**src/rtl/digital_clock_param.sv**
```systemverilog
// -----------------------------------------------------------------------------
// digital_clock_param
//   Time-of-day counter (HH:MM:SS) fed by a timebase tick. It has a tick
//   prescaler, a 12/24-hour display mapping, a synchronous time load with a
//   range check, a day-rollover pulse and an HH:MM alarm with auto-timeout.
//
// Parameters
//   TICKS_PER_SEC  tick_en pulses per one-second advance (>= 1)
//   ALARM_LEN      seconds the alarm stays active if not acknowledged (>= 1)
//
// Ports
//   Clk_1sec       in   clock, all logic on the rising edge
//   reset          in   synchronous active-high reset
//   tick_en        in   timebase tick
//   mode_12h       in   1 = 12-hour display, 0 = 24-hour display
//   set_en         in   one-cycle load strobe for set_hours/minutes/seconds
//   set_hours      in   load hour (0..23, 24 h format)
//   set_minutes    in   load minute (0..59)
//   set_seconds    in   load second (0..59)
//   alarm_en       in   alarm armed
//   alarm_hours    in   alarm hour (24 h format)
//   alarm_minutes  in   alarm minute
//   alarm_ack      in   clears an active alarm
//   seconds        out  0..59
//   minutes        out  0..59
//   hours          out  0..23 (24 h) or 1..12 (12 h)
//   pm             out  internal hour >= 12
//   day_tick       out  one-cycle pulse when the time reads 00:00:00 after rollover
//   alarm          out  alarm active level
//   set_err        out  one-cycle pulse after an out-of-range load
// -----------------------------------------------------------------------------
module digital_clock_param #(
  parameter int TICKS_PER_SEC = 1,
  parameter int ALARM_LEN     = 60
) (
  input  logic       Clk_1sec,
  input  logic       reset,
  input  logic       tick_en,
  input  logic       mode_12h,
  input  logic       set_en,
  input  logic [4:0] set_hours,
  input  logic [5:0] set_minutes,
  input  logic [5:0] set_seconds,
  input  logic       alarm_en,
  input  logic [4:0] alarm_hours,
  input  logic [5:0] alarm_minutes,
  input  logic       alarm_ack,
  output logic [5:0] seconds,
  output logic [5:0] minutes,
  output logic [4:0] hours,
  output logic       pm,
  output logic       day_tick,
  output logic       alarm,
  output logic       set_err
);

  // A prescaler of one tick still needs a 1-bit counter that simply stays 0.
  localparam int PW = (TICKS_PER_SEC > 1) ? $clog2(TICKS_PER_SEC) : 1;
  localparam int AW = $clog2(ALARM_LEN + 1);

  localparam logic [PW-1:0] PCNT_MAX   = PW'(TICKS_PER_SEC - 1);
  localparam logic [PW-1:0] PCNT_ONE   = PW'(1);
  localparam logic [PW-1:0] PCNT_ZERO  = PW'(0);
  localparam logic [AW-1:0] ACNT_LOAD  = AW'(ALARM_LEN);
  localparam logic [AW-1:0] ACNT_ONE   = AW'(1);
  localparam logic [AW-1:0] ACNT_ZERO  = AW'(0);

  // Load values are valid only when every field is a legal time of day.
  function automatic logic set_in_range(input logic [4:0] h,
                                        input logic [5:0] m,
                                        input logic [5:0] s);
    set_in_range = (h <= 5'd23) && (m <= 6'd59) && (s <= 6'd59);
  endfunction

  // An alarm setting outside the day never matches.
  function automatic logic alarm_in_range(input logic [4:0] h,
                                          input logic [5:0] m);
    alarm_in_range = (h <= 5'd23) && (m <= 6'd59);
  endfunction

  logic [5:0]    sec_r, sec_s;
  logic [5:0]    min_r, min_s;
  logic [4:0]    hr_r, hr_s;
  logic [PW-1:0] pcnt_r, pcnt_s;
  logic [AW-1:0] acnt_r, acnt_s;
  logic          alarm_r, alarm_s;
  logic          day_tick_r, day_tick_s;
  logic          set_err_r, set_err_s;
  logic          advance_s;
  logic          trigger_s;

  // Next-state: load has priority over tick; an invalid load freezes all state.
  always_comb begin
    sec_s      = sec_r;
    min_s      = min_r;
    hr_s       = hr_r;
    pcnt_s     = pcnt_r;
    acnt_s     = acnt_r;
    alarm_s    = alarm_r;
    day_tick_s = 1'b0;
    set_err_s  = 1'b0;
    advance_s  = 1'b0;
    trigger_s  = 1'b0;

    if (set_en) begin
      if (set_in_range(set_hours, set_minutes, set_seconds)) begin
        sec_s   = set_seconds;
        min_s   = set_minutes;
        hr_s    = set_hours;
        pcnt_s  = PCNT_ZERO;
        acnt_s  = ACNT_ZERO;
        alarm_s = 1'b0;
      end else begin
        set_err_s = 1'b1;
      end
    end else begin
      if (tick_en) begin
        if (pcnt_r == PCNT_MAX) begin
          pcnt_s    = PCNT_ZERO;
          advance_s = 1'b1;
        end else begin
          pcnt_s = pcnt_r + PCNT_ONE;
        end
      end else begin
        pcnt_s = pcnt_r;
      end

      if (advance_s) begin
        if (sec_r == 6'd59) begin
          sec_s = 6'd0;
          if (min_r == 6'd59) begin
            min_s = 6'd0;
            if (hr_r == 5'd23) begin
              hr_s       = 5'd0;
              day_tick_s = 1'b1;
            end else begin
              hr_s = hr_r + 5'd1;
            end
          end else begin
            min_s = min_r + 6'd1;
          end
        end else begin
          sec_s = sec_r + 6'd1;
        end
      end else begin
        sec_s = sec_r;
      end

      // Trigger compares against the time being entered on this edge.
      trigger_s = advance_s && alarm_en &&
                  alarm_in_range(alarm_hours, alarm_minutes) &&
                  (sec_s == 6'd0) && (min_s == alarm_minutes) &&
                  (hr_s == alarm_hours);

      // A trigger outranks ack on the same edge.
      if (trigger_s) begin
        alarm_s = 1'b1;
        acnt_s  = ACNT_LOAD;
      end else if (alarm_r) begin
        if (alarm_ack || !alarm_en) begin
          alarm_s = 1'b0;
          acnt_s  = ACNT_ZERO;
        end else if (advance_s) begin
          if (acnt_r <= ACNT_ONE) begin
            alarm_s = 1'b0;
            acnt_s  = ACNT_ZERO;
          end else begin
            acnt_s = acnt_r - ACNT_ONE;
          end
        end else begin
          acnt_s = acnt_r;
        end
      end else begin
        acnt_s = acnt_r;
      end
    end
  end

  // State registers with synchronous reset.
  always_ff @(posedge Clk_1sec) begin
    if (reset) begin
      sec_r      <= 6'd0;
      min_r      <= 6'd0;
      hr_r       <= 5'd0;
      pcnt_r     <= PCNT_ZERO;
      acnt_r     <= ACNT_ZERO;
      alarm_r    <= 1'b0;
      day_tick_r <= 1'b0;
      set_err_r  <= 1'b0;
    end else begin
      sec_r      <= sec_s;
      min_r      <= min_s;
      hr_r       <= hr_s;
      pcnt_r     <= pcnt_s;
      acnt_r     <= acnt_s;
      alarm_r    <= alarm_s;
      day_tick_r <= day_tick_s;
      set_err_r  <= set_err_s;
    end
  end

  // Display mapping: 12 h shows hour 0 as 12 and folds 13..23 down by 12.
  always_comb begin
    hours = hr_r;
    if (mode_12h) begin
      if (hr_r == 5'd0) begin
        hours = 5'd12;
      end else if (hr_r > 5'd12) begin
        hours = hr_r - 5'd12;
      end else begin
        hours = hr_r;
      end
    end else begin
      hours = hr_r;
    end
  end

  assign pm       = (hr_r >= 5'd12);
  assign seconds  = sec_r;
  assign minutes  = min_r;
  assign day_tick = day_tick_r;
  assign alarm    = alarm_r;
  assign set_err  = set_err_r;

endmodule
```
**config.mk**
```make
export PLATFORM = asap7
export DESIGN_NAME = digital_clock_param
export DESIGN_NICKNAME = d
export VERILOG_FILES = /design/src/rtl/digital_clock_param.sv
export SDC_FILE = /design/constraint.sdc
export NUM_CORES = 1
export LEC_CHECK = 0
export BUFFER_PORTS_ARGS = -buffer_cell BUFx2_ASAP7_75t_R
export CAP_MARGIN = 20
export CORE_MARGIN = 1
export CORE_UTILIZATION = 35
export CORNER = BC
export CTS_CLUSTER_SIZE = 24
export DETAILED_ROUTE_END_ITERATION = 10
export PLACE_DENSITY_LB_ADDON = 0.12
export SETUP_SLACK_MARGIN = 20.0
export SLEW_MARGIN = 10
export SYNTH_ARGS = -nofsm -noshare
export SYNTH_HDL_FRONTEND = slang
export SYNTH_SLANG_ARGS = --single-unit
```
**constraint.sdc**
```tcl
# times in ps, capacitances in fF
create_clock -name Clk_1sec -period 545 [get_ports Clk_1sec]
set_input_delay 54.5 -clock Clk_1sec [delete_from_list [all_inputs] [get_ports Clk_1sec]]
set_output_delay 54.5 -clock Clk_1sec [all_outputs]
set_load 0.5 [all_outputs]
```
**asap7_excerpts/config.mk**
```make
# From asap7/config.mk (excerpt)
# The design's config.mk overrides what is set with ?=.
export DONT_USE_CELLS          = *x1p*_ASAP7* *xp*_ASAP7*
export DONT_USE_CELLS          += SDF* ICG*
export IO_PLACER_H             ?= M4
export IO_PLACER_V             ?= M5
export MIN_ROUTING_LAYER       ?= M2
export MIN_CLK_ROUTING_LAYER   ?= M4
export MAX_ROUTING_LAYER       ?= M7
```
**asap7_excerpts/tech.lef**
```lef
# From asap7/lef/asap7_tech_1x_201209.lef (excerpt)
LAYER M2
  TYPE ROUTING ;
  DIRECTION HORIZONTAL ;
  WIDTH 0.018 ;
  PITCH 0.045 0.036 ;
END M2
LAYER M3
  TYPE ROUTING ;
  DIRECTION VERTICAL ;
  PITCH 0.036 ;
  WIDTH 0.018 ;
END M3
LAYER M4
  TYPE ROUTING ;
  DIRECTION HORIZONTAL ;
  PITCH 0.048 ;
  WIDTH 0.024 ;
END M4
LAYER M5
  TYPE ROUTING ;
  DIRECTION VERTICAL ;
  PITCH 0.048 ;
  WIDTH 0.024 ;
END M5
LAYER M6
  TYPE ROUTING ;
  DIRECTION HORIZONTAL ;
  PITCH 0.064 ;
  WIDTH 0.032 ;
END M6
LAYER M7
  TYPE ROUTING ;
  DIRECTION VERTICAL ;
  PITCH 0.064 ;
  WIDTH 0.032 ;
  TYPE ROUTING ;
  DIRECTION VERTICAL ;
END M7
# From asap7/lef/asap7sc7p5t_28_R_1x_220121a.lef (excerpt)
SITE asap7sc7p5t
  CLASS CORE ;
  SIZE 0.054 BY 0.270 ;
END asap7sc7p5t
```
**asap7_excerpts/setRC.tcl**
```tcl
# From asap7/setRC.tcl (excerpt)
# kohm/um and fF/um, for estimates until the routed wires are extracted.
set_layer_rc -layer M2 -resistance 4.62311E-02 -capacitance 1.84542E-01
set_layer_rc -layer M3 -resistance 3.63251E-02 -capacitance 1.53955E-01
set_layer_rc -layer M4 -resistance 2.03083E-02 -capacitance 1.89434E-01
set_layer_rc -layer M5 -resistance 1.93005E-02 -capacitance 1.71593E-01
set_layer_rc -layer M6 -resistance 1.18619E-02 -capacitance 1.76146E-01
set_layer_rc -layer M7 -resistance 1.25311E-02 -capacitance 1.47030E-01
set_wire_rc -signal -resistance 3.23151E-02 -capacitance 1.73323E-01
set_wire_rc -clock -resistance 5.13971E-02 -capacitance 1.44549E-01
```
**asap7_excerpts/cells.lib**
```liberty
/* Excerpt of the cell library that the flow read, with its values unchanged. Cells: for some kinds
   of gate, the type with the most instances after synthesis of the first run. Some cells of the
   worst setup path after synthesis of the first run are included. Some of that path's arcs have
   their delay table, with only the index points near the path's slews and loads. Where several
   tables fit an arc's edges, the slowest sets its delay; tables that set no delay on this path are
   left out. Units and nominal conditions, the same in each file, are given once. Other cells,
   attributes and tables are omitted. */
/* asap7/lib/NLDM/asap7sc7p5t_AO_RVT_FF_nldm_211120.lib.gz */
library (asap7sc7p5t_AO_RVT_FF_nldm_211120) {
  delay_model : table_lookup;
  capacitive_load_unit (1,ff);
  leakage_power_unit : "1pW";
  time_unit : "1ps";
  voltage_unit : "1V";
  nom_temperature : 0;
  nom_voltage : 0.77;
  operating_conditions (PVT_0P77V_0C) {
    process : 1;
    temperature : 0;
    voltage : 0.77;
  }
  lu_table_template (delay_template_7x7_x1) {
    variable_1 : input_net_transition;
    variable_2 : total_output_net_capacitance;
  }
  cell (AO21x1_ASAP7_75t_R) {
    area : 0.08748;
    leakage_power () {
      value : 82.0151;
    }
    pin (Y) {
      direction : output;
      function : "(A1 * A2) + (B)";
      max_capacitance : 46.08;
    }
    pin (A1) {
      direction : input;
      capacitance : 0.620008;
      rise_capacitance : 0.620008;
      fall_capacitance : 0.611597;
    }
    pin (A2) {
      direction : input;
      capacitance : 0.634173;
      rise_capacitance : 0.634173;
      fall_capacitance : 0.634001;
    }
    pin (B) {
      direction : input;
      capacitance : 0.634463;
      rise_capacitance : 0.626818;
      fall_capacitance : 0.634463;
    }
  }
  cell (AO32x1_ASAP7_75t_R) {
    area : 0.11664;
    pin (Y) {
      direction : output;
      function : "(A1 * A2 * A3) + (B1 * B2)";
      max_capacitance : 46.08;
      timing () {
        related_pin : "A3";
        timing_sense : positive_unate;
        timing_type : combinational;
        when : "(A1 * A2 * B1 * !B2)";
        cell_fall (delay_template_7x7_x1) {
          index_1 ("10, 20, 40");
          index_2 ("0.72, 1.44");
          values ( \
            "22.9858, 25.4616", \
            "25.3954, 27.8719", \
            "29.5732, 32.0633" \
          );
        }
      }
    }
    pin (A1) {
      direction : input;
      capacitance : 0.555933;
      rise_capacitance : 0.551033;
      fall_capacitance : 0.555933;
    }
    pin (A2) {
      direction : input;
      capacitance : 0.469737;
      rise_capacitance : 0.469737;
      fall_capacitance : 0.466388;
    }
    pin (A3) {
      direction : input;
      capacitance : 0.517448;
      rise_capacitance : 0.517448;
      fall_capacitance : 0.513832;
    }
    pin (B1) {
      direction : input;
      capacitance : 0.485909;
      rise_capacitance : 0.485159;
      fall_capacitance : 0.485909;
    }
    pin (B2) {
      direction : input;
      capacitance : 0.443089;
      rise_capacitance : 0.443089;
      fall_capacitance : 0.437955;
    }
  }
  cell (AOI211x1_ASAP7_75t_R) {
    area : 0.17496;
    pin (Y) {
      direction : output;
      function : "(!A1 * !B * !C) + (!A2 * !B * !C)";
      max_capacitance : 46.08;
      timing () {
        related_pin : "B";
        timing_sense : negative_unate;
        timing_type : combinational;
        when : "(!A1 * A2 * !C)";
        cell_rise (delay_template_7x7_x1) {
          index_1 ("5, 10, 20");
          index_2 ("0.72, 1.44, 2.88, 5.76");
          values ( \
            "9.34377, 12.1395, 17.6404, 28.5354", \
            "10.4852, 13.2972, 18.8207, 29.7336", \
            "12.3582, 15.5187, 21.1629, 32.1186" \
          );
        }
      }
    }
    pin (A1) {
      direction : input;
      capacitance : 0.91577;
      rise_capacitance : 0.9071;
      fall_capacitance : 0.91577;
    }
    pin (A2) {
      direction : input;
      capacitance : 0.997;
      rise_capacitance : 0.981187;
      fall_capacitance : 0.997;
    }
    pin (B) {
      direction : input;
      capacitance : 0.975073;
      rise_capacitance : 0.958762;
      fall_capacitance : 0.975073;
    }
    pin (C) {
      direction : input;
      capacitance : 1.05968;
      rise_capacitance : 1.05968;
      fall_capacitance : 1.05803;
    }
  }
}
/* asap7/lib/NLDM/asap7sc7p5t_INVBUF_RVT_FF_nldm_220122.lib.gz */
library (asap7sc7p5t_INVBUF_RVT_FF_nldm_211120) {
  lu_table_template (delay_template_7x7_x1) {
    variable_1 : input_net_transition;
    variable_2 : total_output_net_capacitance;
  }
  cell (BUFx2_ASAP7_75t_R) {
    area : 0.0729;
    pin (Y) {
      direction : output;
      function : "A";
      max_capacitance : 92.16;
      timing () {
        related_pin : "A";
        timing_sense : positive_unate;
        timing_type : combinational;
        cell_rise (delay_template_7x7_x1) {
          index_1 ("5, 10");
          index_2 ("5.76, 11.52");
          values ( \
            "19.2469, 27.0069", \
            "20.7855, 28.5441" \
          );
        }
      }
    }
    pin (A) {
      direction : input;
      capacitance : 0.577042;
      rise_capacitance : 0.577042;
      fall_capacitance : 0.576706;
    }
  }
  cell (BUFx3_ASAP7_75t_R) {
    area : 0.08748;
    pin (Y) {
      direction : output;
      function : "A";
      max_capacitance : 92.16;
      timing () {
        related_pin : "A";
        timing_sense : positive_unate;
        timing_type : combinational;
        cell_fall (delay_template_7x7_x1) {
          index_1 ("5, 10, 20");
          index_2 ("5.76, 11.52");
          values ( \
            "16.5021, 21.2998", \
            "18.1104, 22.91", \
            "21.196, 26.0084" \
          );
        }
      }
    }
    pin (A) {
      direction : input;
      capacitance : 0.693513;
      rise_capacitance : 0.693366;
      fall_capacitance : 0.693513;
    }
  }
  cell (INVx1_ASAP7_75t_R) {
    area : 0.04374;
    leakage_power () {
      value : 32.6162;
    }
    pin (Y) {
      direction : output;
      function : "!A";
      max_capacitance : 46.08;
    }
    pin (A) {
      direction : input;
      capacitance : 0.683716;
      rise_capacitance : 0.683678;
      fall_capacitance : 0.683716;
    }
  }
  cell (INVx2_ASAP7_75t_R) {
    area : 0.05832;
    pin (Y) {
      direction : output;
      function : "!A";
      max_capacitance : 92.16;
      timing () {
        related_pin : "A";
        timing_sense : negative_unate;
        timing_type : combinational;
        cell_fall (delay_template_7x7_x1) {
          index_1 ("20, 40");
          index_2 ("2.88, 5.76, 11.52");
          values ( \
            "9.84565, 14.151, 21.0103", \
            "12.6278, 18.3764, 26.9845" \
          );
        }
      }
    }
    pin (A) {
      direction : input;
      capacitance : 1.32045;
      rise_capacitance : 1.31949;
      fall_capacitance : 1.32045;
    }
  }
}
/* asap7/lib/NLDM/asap7sc7p5t_SIMPLE_RVT_FF_nldm_211120.lib.gz */
library (asap7sc7p5t_SIMPLE_RVT_FF_nldm_250407) {
  lu_table_template (delay_template_7x7) {
    variable_1 : input_net_transition;
    variable_2 : total_output_net_capacitance;
  }
  cell (NOR3x1_ASAP7_75t_R) {
    area : 0.16038;
    pin (Y) {
      direction : output;
      function : "(!A * !B * !C)";
      max_capacitance : 46.08;
      timing () {
        related_pin : "C";
        timing_sense : negative_unate;
        timing_type : combinational;
        cell_fall (delay_template_7x7) {
          index_1 ("20, 40");
          index_2 ("0.72, 1.44, 2.88, 5.76");
          values ( \
            "13.9144, 15.9371, 19.5794, 26.5266", \
            "18.2195, 20.7894, 25.2913, 32.9213" \
          );
        }
      }
    }
    pin (A) {
      direction : input;
      capacitance : 1.43523;
      rise_capacitance : 1.43523;
      fall_capacitance : 1.43052;
    }
    pin (B) {
      direction : input;
      capacitance : 1.39649;
      rise_capacitance : 1.34722;
      fall_capacitance : 1.39649;
    }
    pin (C) {
      direction : input;
      capacitance : 1.3572;
      rise_capacitance : 1.30257;
      fall_capacitance : 1.3572;
    }
  }
  cell (OR5x1_ASAP7_75t_R) {
    area : 0.11664;
    pin (Y) {
      direction : output;
      function : "(A) + (B) + (C) + (D) + (E)";
      max_capacitance : 46.08;
      timing () {
        related_pin : "E";
        timing_sense : positive_unate;
        timing_type : combinational;
        cell_fall (delay_template_7x7) {
          index_1 ("5, 10");
          index_2 ("2.88, 5.76");
          values ( \
            "39.835, 48.3359", \
            "40.6736, 49.1681" \
          );
        }
      }
    }
    pin (A) {
      direction : input;
      capacitance : 0.56734;
      rise_capacitance : 0.56734;
      fall_capacitance : 0.565436;
    }
    pin (B) {
      direction : input;
      capacitance : 0.522478;
      rise_capacitance : 0.511084;
      fall_capacitance : 0.522478;
    }
    pin (C) {
      direction : input;
      capacitance : 0.520474;
      rise_capacitance : 0.508527;
      fall_capacitance : 0.520474;
    }
    pin (D) {
      direction : input;
      capacitance : 0.52088;
      rise_capacitance : 0.508005;
      fall_capacitance : 0.52088;
    }
    pin (E) {
      direction : input;
      capacitance : 0.561649;
      rise_capacitance : 0.547954;
      fall_capacitance : 0.561649;
    }
  }
}
/* asap7/lib/NLDM/asap7sc7p5t_SEQ_RVT_FF_nldm_220123.lib */
library (asap7sc7p5t_SEQ_RVT_FF_nldm_220123) {
  cell (DFFHQNx1_ASAP7_75t_R) {
    area : 0.2916;
    leakage_power () {
      value : 150.698;
    }
    pin (QN) {
      direction : output;
      function : "IQN";
      max_capacitance : 46.08;
    }
    pin (CLK) {
      direction : input;
      capacitance : 0.52201;
      rise_capacitance : 0.517449;
      fall_capacitance : 0.52201;
    }
    pin (D) {
      direction : input;
      capacitance : 0.62135;
      rise_capacitance : 0.62135;
      fall_capacitance : 0.619256;
    }
    ff (IQN,IQNN) {
      clocked_on : "CLK";
      next_state : "!D";
    }
  }
}
```
[Cells and area after synthesis of the first run, for the excerpt's cell types]
Instances and area
  INVx1: number 31, area 1.356 um2
  DFFHQNx1: number 26, area 7.582 um2
  AO21x1: number 25, area 2.187 um2
  BUFx2: number 20, area 1.458 um2
  OR5x1: number 9, area 1.050 um2
  AOI211x1: number 8, area 1.400 um2
  BUFx3: number 4, area 0.350 um2
  INVx2: number 4, area 0.233 um2
  NOR3x1: number 2, area 0.321 um2
  AO32x1: number 2, area 0.233 um2
  types not in the excerpt (28): number 205, area 23.445 um2
  total: number 336, area 39.614 um2

[Worst setup path after synthesis of the first run, arc by arc]
OpenSTA, ideal clock, no wires.
Launch
  kind: input to register
  arrival at the input port: 54.5 ps
Arc by arc
  BUFx2: arc A->Y, edge in and out rise->rise, input transition 0.0 ps, fanout 9, output load 6.85 fF, arc delay 19.2 ps, output arrival 73.7 ps
  INVx2: arc A->Y, edge in and out rise->fall, input transition 23.1 ps, fanout 5, output load 2.91 fF, arc delay 10.3 ps, output arrival 84.0 ps
  OR3x1: arc C->Y, edge in and out fall->fall, input transition 12.5 ps, fanout 1, output load 0.69 fF, arc delay 21.0 ps, output arrival 105.0 ps
  BUFx3: arc A->Y, edge in and out fall->fall, input transition 8.9 ps, fanout 10, output load 7.36 fF, arc delay 19.1 ps, output arrival 124.1 ps
  BUFx3: arc A->Y, edge in and out fall->fall, input transition 15.3 ps, fanout 10, output load 7.48 fF, arc delay 21.2 ps, output arrival 145.2 ps
  AOI211x1: arc B->Y, edge in and out fall->rise, input transition 15.6 ps, fanout 3, output load 2.52 fF, arc delay 18.8 ps, output arrival 164.0 ps
  NOR3x1: arc C->Y, edge in and out rise->fall, input transition 29.6 ps, fanout 2, output load 1.72 fF, arc delay 19.1 ps, output arrival 183.1 ps
  OR4x1: arc B->Y, edge in and out fall->fall, input transition 21.3 ps, fanout 1, output load 0.56 fF, arc delay 26.4 ps, output arrival 209.5 ps
  OR5x1: arc E->Y, edge in and out fall->fall, input transition 9.1 ps, fanout 4, output load 3.75 fF, arc delay 43.1 ps, output arrival 252.6 ps
  AO21x2: arc A2->Y, edge in and out fall->fall, input transition 26.7 ps, fanout 4, output load 2.79 fF, arc delay 25.0 ps, output arrival 277.6 ps
  AO32x1: arc A3->Y, edge in and out fall->fall, input transition 11.7 ps, fanout 1, output load 0.62 fF, arc delay 23.1 ps, output arrival 300.7 ps
At the end point
  data arrival time: 300.7 ps
  data required time: 535.8 ps
  path slack: 235.1 ps

==> run_results.csv, run 1 <==
group,metric,value,unit
critical_path,timing.rr.end,"acnt_r[2]$_SDFFE_PP0P_",
route,first_pass_iters,4,
critical_path,critPathMostFrequentCell,"OR5x1",
worst_hold_path,min_to,"hr_r[3]$_SDFFE_PP0P_",
die,die_area,160,sq um
timing,final.setup.tns,0,ps
route,drt-total-wl,1050,microns
clock_tree,path_clk_slew,38,ps
route,drtAntennaViolNets,0,
die,dieHeight,12.6,microns
power,clkPwrFrac,18.0,%
final_layout,n_antenna_cell,0,
critical_path,path_max_fanout,19,
flow_run,cap_viol_max_count,0,
critical_path,path_class,"flop to flop",
route,viasPerCell,7.56,
clock_tree,numClockSinks,26,
power,peakVddDrop,1.24,mV
logic_synthesis,yosys-top-cells-area,"DFFHQNx1 19%, AO21x1 5.5%, NAND2x1 5.5%",
timing,setup_violations,0,
logic_synthesis,ys_ff_latch,26,
final_layout,fillers,590,
clock_tree,cts_root_buf,"BUFx2",
route,route.vias.total,3378,
power,power_leakage,25.3,nW
logic_synthesis,synth-adder-area-share,0,%
timing,fin_crit,335,ps
logic_synthesis,synth_xor_xnor_area_share,7.36,%
final_layout,num-nets-final,405,
critical_path,required,576,ps
outcome,status,"complete, no violations",
clock_tree,htreeDepth,1,
timing,fin_crit_sh,61.5,%
critical_path,reg2reg_slack,210,ps
final_layout,multiInputGateArea,28.3,sq um
final_layout,area_delta_synth_final,11.3,%
route,post-route-drc-count,0,
clock_tree,numCtsBuffers,3,
critical_path,slowest_delay,68,ps
logic_synthesis,synth_fp_nets,371,
critical_path,cpMaxStageDelayCell,"OR4x1",
logic_synthesis,synth_top_cell_area_share,19.1,%
clock_tree,cts_setup_buffers,0,
grt,grt_pass1_wl,1610,microns
logic_synthesis,synth-compound-area-share,33.2,%
logic_synthesis,synth-simple-area-share,31.0,%
grt,grt_usage,7.70,%
logic_synthesis,synth_comb_area_leader,"compound AO/OA/AOI/OAI gates",
power,powerDensity,4440,mW/mm^2
die,rows,39,
critical_path,r2r_cells,8,
grt,gr-total-overflow,0,
clock_tree,postCtsHoldBufs,0,
die,start_util,35.5,%
route,avgRoutedWirePerCell,2.36,microns
logic_synthesis,ys.flop_type,"DFFHQNx1",
placed_design,port_buffers,55,
route,drtIter0Drc,112,
timing,fmax,2980,MHz
clock_tree,ctsResizeCount,0,
final_layout,drive_above_1_share,37.7,%
timing,tightest_slew,115,ps
timing,finalClockSkew,3.43,ps
timing,hold_viol,0,
critical_path,cp_top_family,"simple AND/OR/NAND/NOR gates",
critical_path,cp.arrival,367,ps
logic_synthesis,synthArstFlopShare,0,%
clock_tree,cts_buffer_depth,2,
power,power.internal,0.000125,W
die,core_area,111,sq um
critical_path,worst-path-buf-inv,1,
worst_hold_path,hp-start,"set_hours[3]",
timing,rsz0062_at_grt,"no",
final_layout,final_common_cell,"BUFx2",
power,power_frac_comb,38.1,%
logic_synthesis,synth-seq-area-share,19.1,%
final_layout,final-seq-area,7.58,sq um
grt,grt_pass1_vias,3089,
clock_tree,insertion_delay,40,ps
worst_hold_path,hold_depth,3,
die,io_pins,56,
power,fin_total_pwr,0.000196,W
placed_design,hpwl,790,microns
critical_path,reg2reg_from,"seconds[2]$_SDFFE_PP0P_",
logic_synthesis,syn-instance-count,336,
logic_synthesis,syn-cell-area,39.6,sq um
worst_hold_path,hold_path.class,"input pin to flop",
logic_synthesis,synth_area_per_cell,0.118,sq um
power,switchingPower,0.0000709,W
placed_design,gp_congestion,0.568,
final_layout,layout_common_cells,"58 x BUFx2, 31 x INVx1, 26 x DFFHQNx1",
critical_path,critPathLaunchType,"flop",
die,die_w,12.6,microns
critical_path,cp_cell_sequence,"INVx2, OR4x1, OA21x2, OR5x1, OR5x1, OR5x1, AO21x2, AOI221x1",
power,seqPwrFrac,43.9,%
clock_tree,cts_tree,"built",
timing,final_max_slew_viol_count,0,
timing,maxSlewHeadroom,63.9,%
logic_synthesis,ys_warn_count,1,
final_layout,fin_util,39.6,%
critical_path,worst_setup_path_end_kind,"flop",
grt,grt_start_max_net_pins,33,
logic_synthesis,yosysUniqueCellTypes,38,
logic_synthesis,synth_top_cell_by_area,"DFFHQNx1",
power,sw_frac_of_total,36.2,%
==> kinds of logic (layout without fill, tap and decap cells) <==
| group | after synthesis | count (layout) |
|---|---|---|
| AOI/OAI and AO/OA | 104 | 104 |
| xor gates and xnor gates | 18 | 18 |
| buffers and inverters | 61 | 94 |
| DFF | 26 | 26 |
| and+or+nand+nor | 127 | 127 |
==> routing by layer <==
metal  wire length [microns]  GRT usage [%]
M7                         0              0
M6                         0              0
M5                        18           1.22
M4                        69           1.58
M3                       526           16.1
M2                       440           18.2
==> layout make-up <==
type	instances	share of cell area (%)
clock buffers	3	0.496
well taps	78	5.16
inverters	35	3.60
repair buffers	55	9.09
multi-input cells	249	64.3
flip-flops and latches	26	17.2
clock inverters	1	0.165
==> cells in the mapped netlist (4+ instances only) <==
cell type,instances
BUFx3,4
OR2x2,8
AO221x1,4
INVx1,31
OA21x2,15
AND3x1,16
OAI22x1,4
BUFx2,20
AND2x2,14
OR4x1,11
OA211x2,12
AO22x1,7
DFFHQNx1,26
INVx2,4
NAND2x1,25
OA31x2,4
AO21x1,25
OR3x1,11
XNOR2x2,10
NOR2x1,10
AND4x1,14
AOI21x1,5
AND5x1,5
AOI211x1,8
XOR2x2,6
OR5x1,9
OAI21x1,8
==> per-stage QoR <==
step	cell area (sq um)	hold WS, ps	worst slack, ps	cells
floorplan	39.6	43.4	235	336
global placement	43.8	47.8	199	443
detailed placement	43.8	47.0	194	443
CTS	44.1	30.3	214	447
global route	44.1	29.3	204	447
finish	44.1	30.4	210	447
==> sequential cells by signal (all words and copies together), names as in the netlist <==
name,cells
acnt_r,6
minutes,6
day_tick,1
alarm,1
seconds,6
set_err,1
hr_r,5
==> power groups by stage <==
| stage | Clock [W] | Combinational [W] | Sequential [W] |
|---|---|---|---|
| 2_1_floorplan | 0 | 0.0000634 | 0.0000834 |
| 3_3_place_gp | 0 | 0.0000742 | 0.0000887 |
| 3_5_place_dp | 0 | 0.0000742 | 0.0000886 |
| 4_1_cts | 0.0000355 | 0.0000745 | 0.0000860 |
| 5_1_grt | 0.0000376 | 0.0000778 | 0.0000866 |
| 6_report | 0.0000352 | 0.0000746 | 0.0000860 |
==> worst min-delay path: stages <==
cell and delay (ps):
BUFx2 13, OAI21x1 11, OAI22x1 7
==> worst max path at each step <==
stage,depth (start not counted),from,end,slack [ps]
4_1_cts,8,seconds[2]$_SDFFE_PP0P_,acnt_r[2]$_SDFFE_PP0P_,214
5_1_grt,8,seconds[2]$_SDFFE_PP0P_,acnt_r[0]$_SDFFE_PP0P_,204
3_5_place_dp,9,tick_en,acnt_r[0]$_SDFFE_PP0P_,194
3_3_place_gp,9,tick_en,acnt_r[0]$_SDFFE_PP0P_,199
6_report,8,seconds[2]$_SDFFE_PP0P_,acnt_r[2]$_SDFFE_PP0P_,210
2_1_floorplan,11,tick_en,acnt_r[0]$_SDFFE_PP0P_,235
No activity file was read; power rests on OpenSTA's default activity.
==> run 2: changes to the inputs <==
==> constraint.sdc (replaced) <==
# times in ps, capacitances in fF
create_clock -name Clk_1sec -period 269 [get_ports Clk_1sec]
set_input_delay 26.9 -clock Clk_1sec [delete_from_list [all_inputs] [get_ports Clk_1sec]]
set_output_delay 26.9 -clock Clk_1sec [all_outputs]
set_load 0.5 [all_outputs]
==> run 2 against run 1 <==
Against the previous run: non-clock buffer count rose by 59; count of clock-buffer cells in the layout did not move; sequential cell count did not move; routed wire length rose by 8.3%; hold slack got worse by 28 ps; critical path depth rose by 1; via count rose by 8.0%; register-to-register slack got worse by 210 ps.
==> run_results.csv, run 2 (synthesis results as in run 1) <==
group,metric,value,unit
route,wl_m2,466,microns
grt,gr-total-overflow,0,
power,power_leakage,32.5,nW
timing,fmax,3720,MHz
timing,tightest_slew,79.0,ps
clock_tree,postCtsHoldBufs,0,
clock_tree,numClockSinks,26,
worst_hold_path,hold_path.class,"input pin to flop",
critical_path,cpMaxStageDelayCell,"DFFHQNx1",
die,start_util,35.5,%
power,peakVddDrop,2.69,mV
critical_path,worst_setup_path_end_kind,"flop",
grt,grt_pass1_vias,3358,
timing,rsz0062_at_grt,"yes",
die,core_area,111,sq um
route,avgRoutedWirePerCell,2.26,microns
final_layout,area_delta_synth_final,26.1,%
clock_tree,cts_tree,"built",
final_layout,drive_above_1_share,47.0,%
route,top_layer_used,"M5",
critical_path,cp.arrival,300,ps
route,route.vias.total,3647,
final_layout,num-nets-final,464,
route,drtIter0Drc,70,
die,rows,39,
critical_path,cp_top_family,"simple AND/OR/NAND/NOR gates",
route,drt-total-wl,1140,microns
critical_path,path_class,"flop to flop",
timing,maxSlewHeadroom,75.3,%
critical_path,cp_cell_sequence,"INVx2, OR4x2, BUFx3, OA31x2, OA21x2, OR4x1, OR5x1, AO21x2, AOI221x1",
final_layout,final_area,50.0,sq um
clock_tree,cts_buffer_depth,2,
grt,grt_start_max_net_pins,28,
critical_path,required,300,ps
timing,fin_crit_sh,99.9,%
critical_path,slowest_delay,52,ps
clock_tree,insertion_delay,41,ps
flow_run,cap_viol_max_count,0,
timing,hold_viol,0,
clock_tree,numCtsBuffers,3,
grt,grt_usage,8.58,%
timing,fin_crit,269,ps
die,io_pins,56,
final_layout,n_antenna_cell,0,
timing,final_max_slew_viol_count,0,
placed_design,postPlaceCellArea,49.0,sq um
placed_design,port_buffers,55,
clock_tree,cts_root_buf,"BUFx2",
critical_path,worst-path-buf-inv,2,
timing,setup_violations,0,
route,viasPerCell,7.21,
power,fin_total_pwr,0.000426,W
die,die_w,12.6,microns
final_layout,final_common_cell,"BUFx2",
route,wl_m4,71,microns
clock_tree,htreeDepth,1,
critical_path,path_max_fanout,6,
placed_design,gp_congestion,0.566,
placed_design,hpwl,908,microns
grt,grt_pass1_wl,1770,microns
timing,finalClockSkew,4.22,ps
clock_tree,path_clk_slew,39,ps
power,powerDensity,8530,mW/mm^2
route,dr_wl_m3,586,microns
die,dieHeight,12.6,microns
final_layout,layout_common_cells,"59 x BUFx2, 49 x BUFx3, 31 x INVx1",
critical_path,critPathLaunchType,"flop",
die,die_area,160,sq um
route,drtAntennaViolNets,0,
outcome,status,"complete, no violations",
route,post-route-drc-count,0,
route,first_pass_iters,3,
## run 2: path summary, 6_finish.rpt
check,to,startpoint,depth (start not counted),slack (ps)
worst min-delay path,hr_r[3]$_SDFFE_PP0P_,set_hours[3],3,2
worst min register to register,minutes[2]$_SDFFE_PP0P_,minutes[2]$_SDFFE_PP0P_,1,49
worst max register to register,acnt_r[3]$_SDFFE_PP0P_,seconds[2]$_SDFFE_PP0P_,9,0.2
worst max-delay path,acnt_r[3]$_SDFFE_PP0P_,seconds[2]$_SDFFE_PP0P_,9,0.2
## run 2: stage by stage
stage                     worst slack, ps  hold slack (ps)  TNS (ps)  utilization, %  instances
after detailed placement            -8.33             46.8     -31.0            44.0        497
after global routing                -5.93             1.61     -32.1            44.8        506
after global placement              -5.17             47.0     -15.6            44.0        497
after floorplan                     -18.3             32.1     -55.1               -        336
final                               0.213             1.93         0            44.8        506
after CTS                            1.60             1.71         0            44.8        506
## run 2: final cells by class
type	count	area [sq um]
fill	624	61.5
sequential	26	7.58
multi-input combinational	249	28.5
clock buffer	3	0.219
inverter	35	1.59
tap	78	2.27
clock inverter	1	0.0729
timing repair buffer	114	9.68
## run 2: per-layer routing
layer	track usage, %	vias to the layer above
M1	-	1415
M2	20.0	2022
M3	18.3	182
M4	1.83	28
M5	1.07	0
M6	0	0
M7	0	-
## run 2: worst reg2reg max path, stage by stage (launching register included)
cell and delay (ps):
DFFHQNx1 52, INVx2 8, OR4x2 38, BUFx3 23, OA31x2 20, OA21x2 18
OR4x1 26, OR5x1 36, AO21x2 23, AOI221x1 13
## run 2: power breakdown
| group | switching, W | internal [W] |
|---|---|---|
| Clock | 0.0000544 | 0.0000179 |
| Combinational | 0.0000870 | 0.000101 |
| Sequential | 0.00000999 | 0.000156 |
| Total | 0.000151 | 0.000275 |
## run 2: repair_timing
action | 4_1_cts | 5_1_grt
setup buffers | 3 | 0
resized for setup | 6 | 0
endpoints found under the hold margin | 0 | 0
gates cloned | 2 | 0
pin swaps | 17 | 3
endpoints found under the setup margin | 7 | 7
==> run 3: changes to the inputs <==
--- a/config.mk
+++ b/config.mk
@@ -5,6 +5,7 @@
 export SDC_FILE = /design/constraint.sdc
 export NUM_CORES = 1
 export LEC_CHECK = 0
+export ABC_AREA = 1
 export BUFFER_PORTS_ARGS = -buffer_cell BUFx2_ASAP7_75t_R
 export CAP_MARGIN = 20
 export CORE_MARGIN = 1
@@ -12,6 +13,7 @@
 export CORNER = BC
 export CTS_CLUSTER_SIZE = 24
 export DETAILED_ROUTE_END_ITERATION = 10
+export MAX_ROUTING_LAYER = M5
 export PLACE_DENSITY_LB_ADDON = 0.12
 export SETUP_SLACK_MARGIN = 20.0
 export SLEW_MARGIN = 10
==> run 3 against run 2 <==
Against the previous run: the flow now finishes with violations (setup timing); first-iteration DRC count increased by 7.1%; largest cell class unchanged; via count increased by 0.55%; final cell count grew 17%; hold slack better by 7.9 ps.
==> run_results.csv, run 3 <==
group,metric,value,unit
outcome,status,"complete, but fails checks",
outcome,violations,"setup timing",
die,core_area,125,sq um
final_layout,final_common_cell,"BUFx3",
logic_synthesis,synth_top_cell_area_share,16.8,%
timing,final_max_slew_viol_count,0,
route,viasPerCell,6.18,
grt,gr-total-overflow,0,
logic_synthesis,ys_warn_count,1,
route,drt-total-wl,1080,microns
power,peakVddDrop,3.35,mV
logic_synthesis,ys.flop_type,"DFFHQNx1",
final_layout,fin_util,46.4,%
clock_tree,cts_tree,"built",
timing,fin_crit_sh,105,%
clock_tree,numCtsBuffers,3,
timing,finalClockSkew,2.87,ps
final_layout,n_antenna_cell,0,
critical_path,worst_setup_path_end_kind,"flop",
timing,hold_slack,9.80,ps
final_layout,num-nets-final,547,
worst_hold_path,hold_path.class,"input pin to flop",
clock_tree,cts_buffer_depth,2,
critical_path,critPathLaunchType,"flop",
route,avgRoutedWirePerCell,1.82,microns
logic_synthesis,synth_area_per_cell,0.116,sq um
final_layout,drive_above_1_share,42.3,%
flow_run,cap_viol_max_count,0,
route,drtAntennaViolNets,0,
timing,fin_crit,282,ps
placed_design,port_buffers,55,
power,power_leakage,38.2,nW
timing,fmax,3550,MHz
final_layout,layout_common_cells,"70 x BUFx3, 56 x BUFx2, 50 x INVx1",
die,rows,41,
logic_synthesis,synth-seq-area-share,16.8,%
grt,grt_pass1_vias,3515,
clock_tree,htreeDepth,1,
logic_synthesis,syn-cell-area,45.2,sq um
route,dr_wl_m3,531,microns
grt,grt_usage,9.80,%
logic_synthesis,yosys-top-cells-area,"DFFHQNx1 17%, AOI21x1 8.3%, NAND2x1 8.1%",
logic_synthesis,yosysUniqueCellTypes,40,
logic_synthesis,synth_fp_nets,424,
route,wl_m4,40,microns
die,dieHeight,13.4,microns
timing,rsz0062_at_grt,"yes",
route,drtIter0Drc,75,
die,start_util,36.2,%
timing,final.setup.tns,-56.0,ps
grt,grt_start_max_net_pins,23,
route,wl_m2,473,microns
die,io_pins,56,
logic_synthesis,yosysMostFrequentCell,"INVx1",
placed_design,gp_congestion,0.557,
final_layout,area_delta_synth_final,28.3,%
logic_synthesis,syn-instance-count,389,
clock_tree,path_clk_slew,23,ps
logic_synthesis,ys_ff_latch,26,
clock_tree,cts_root_buf,"BUFx4",
critical_path,path_max_fanout,5,
clock_tree,numClockSinks,26,
timing,setup_violations,6,
timing,tightest_slew,60.6,ps
power,powerDensity,8240,mW/mm^2
critical_path,cp.arrival,315,ps
placed_design,hpwl,916,microns
grt,grt_pass1_wl,1710,microns
route,first_pass_iters,3,
critical_path,required,303,ps
logic_synthesis,synth_top_cell_by_area,"DFFHQNx1",
critical_path,path_class,"flop to flop",
timing,hold_viol,0,
clock_tree,insertion_delay,42,ps
die,die_area,179,sq um
timing,maxSlewHeadroom,81.1,%
logic_synthesis,synth_common_cells,"50 x INVx1, 42 x NAND2x1, 42 x NOR2x1",
route,route.vias.total,3667,
route,post-route-drc-count,0,
die,die_w,13.4,microns
timing,fin_ws,-12.9,ps
logic_synthesis,synthArstFlopShare,0,%
[run 3: where the power goes]
group	switching (W)	internal, W	total [W]
sequential	0.0000108	0.000157	0.000168
combinational	0.000123	0.000101	0.000224
clock	0.0000500	0.0000361	0.0000860
total	0.000184	0.000294	0.000478
[run 3: stage by stage]
step                std cells  cell area, sq um  worst slack [ps]  power [W]
detailed placement        584              56.8             -16.3   0.000397
CTS                       591              57.7             -10.9   0.000482
global route              593              58.0             -19.9   0.000495
floorplan                 389              45.2             -14.3   0.000329
global placement          584              56.8             -13.7   0.000396
finish                    593              58.0             -12.9   0.000478
[run 3: worst max-delay path, cell delays in order (launching register included)]
cell and delay, ps:
DFFHQNx2 56, BUFx6f 19, NAND2x2 8, NOR2x2 10, NAND2x2 14, NOR2x2 17, NAND2x1 15, AND2x4 15
XOR2x2 33, NOR2x2 11, NAND2x2 13, OAI21x1 16, NOR2x2 19, OAI21x1 14, AOI21x1 10
[run 3: cell type report]
cell class,count,area [sq um]
clock buffers,4,0.423
fillers,684,66.9
inverters,60,2.93
multi-input cells,288,33.5
flip-flops and latches,26,7.63
well taps,82,2.39
repair buffers,133,11.2
[run 3: path summary, 6_finish.rpt]
| path | from | to | slack (ps) | depth (start not counted) |
|---|---|---|---|---|
| max | seconds[2]$_SDFFE_PP0P_ | acnt_r[2]$_SDFFE_PP0P_ | -13 | 14 |
| min | reset | acnt_r[5]$_SDFFE_PP0P_ | 10 | 3 |
| max reg2reg | seconds[2]$_SDFFE_PP0P_ | acnt_r[2]$_SDFFE_PP0P_ | -13 | 14 |
| min reg2reg | acnt_r[5]$_SDFFE_PP0P_ | acnt_r[5]$_SDFFE_PP0P_ | 50 | 3 |
[run 3: timing repair]
item / 4_1_cts / 5_1_grt
pin swaps: 15 / 5
hold buffers: 1 / 0
setup buffers: 2 / 2
endpoints found under the setup margin: 7 / 7
resized for setup: 3 / 1
endpoints found under the hold margin: 4 / 0
[run 3: cell families after synthesis]
family | after synthesis | synth area share, %
buffers and inverters | 75 | 9.80
AOI/OAI and AO/OA | 106 | 26.7
DFF | 26 | 16.8
and+or+nand+nor | 175 | 44.2
xor gates and xnor gates | 7 | 2.52
[run 3: routing by layer]
metal / GRT usage [%] / part of all wire (%)
M2: 17.6 / 44
M3: 15.7 / 49
M4: 1.07 / 3.7
M5: 1.92 / 3.1
M6: - / 0
M7: - / 0
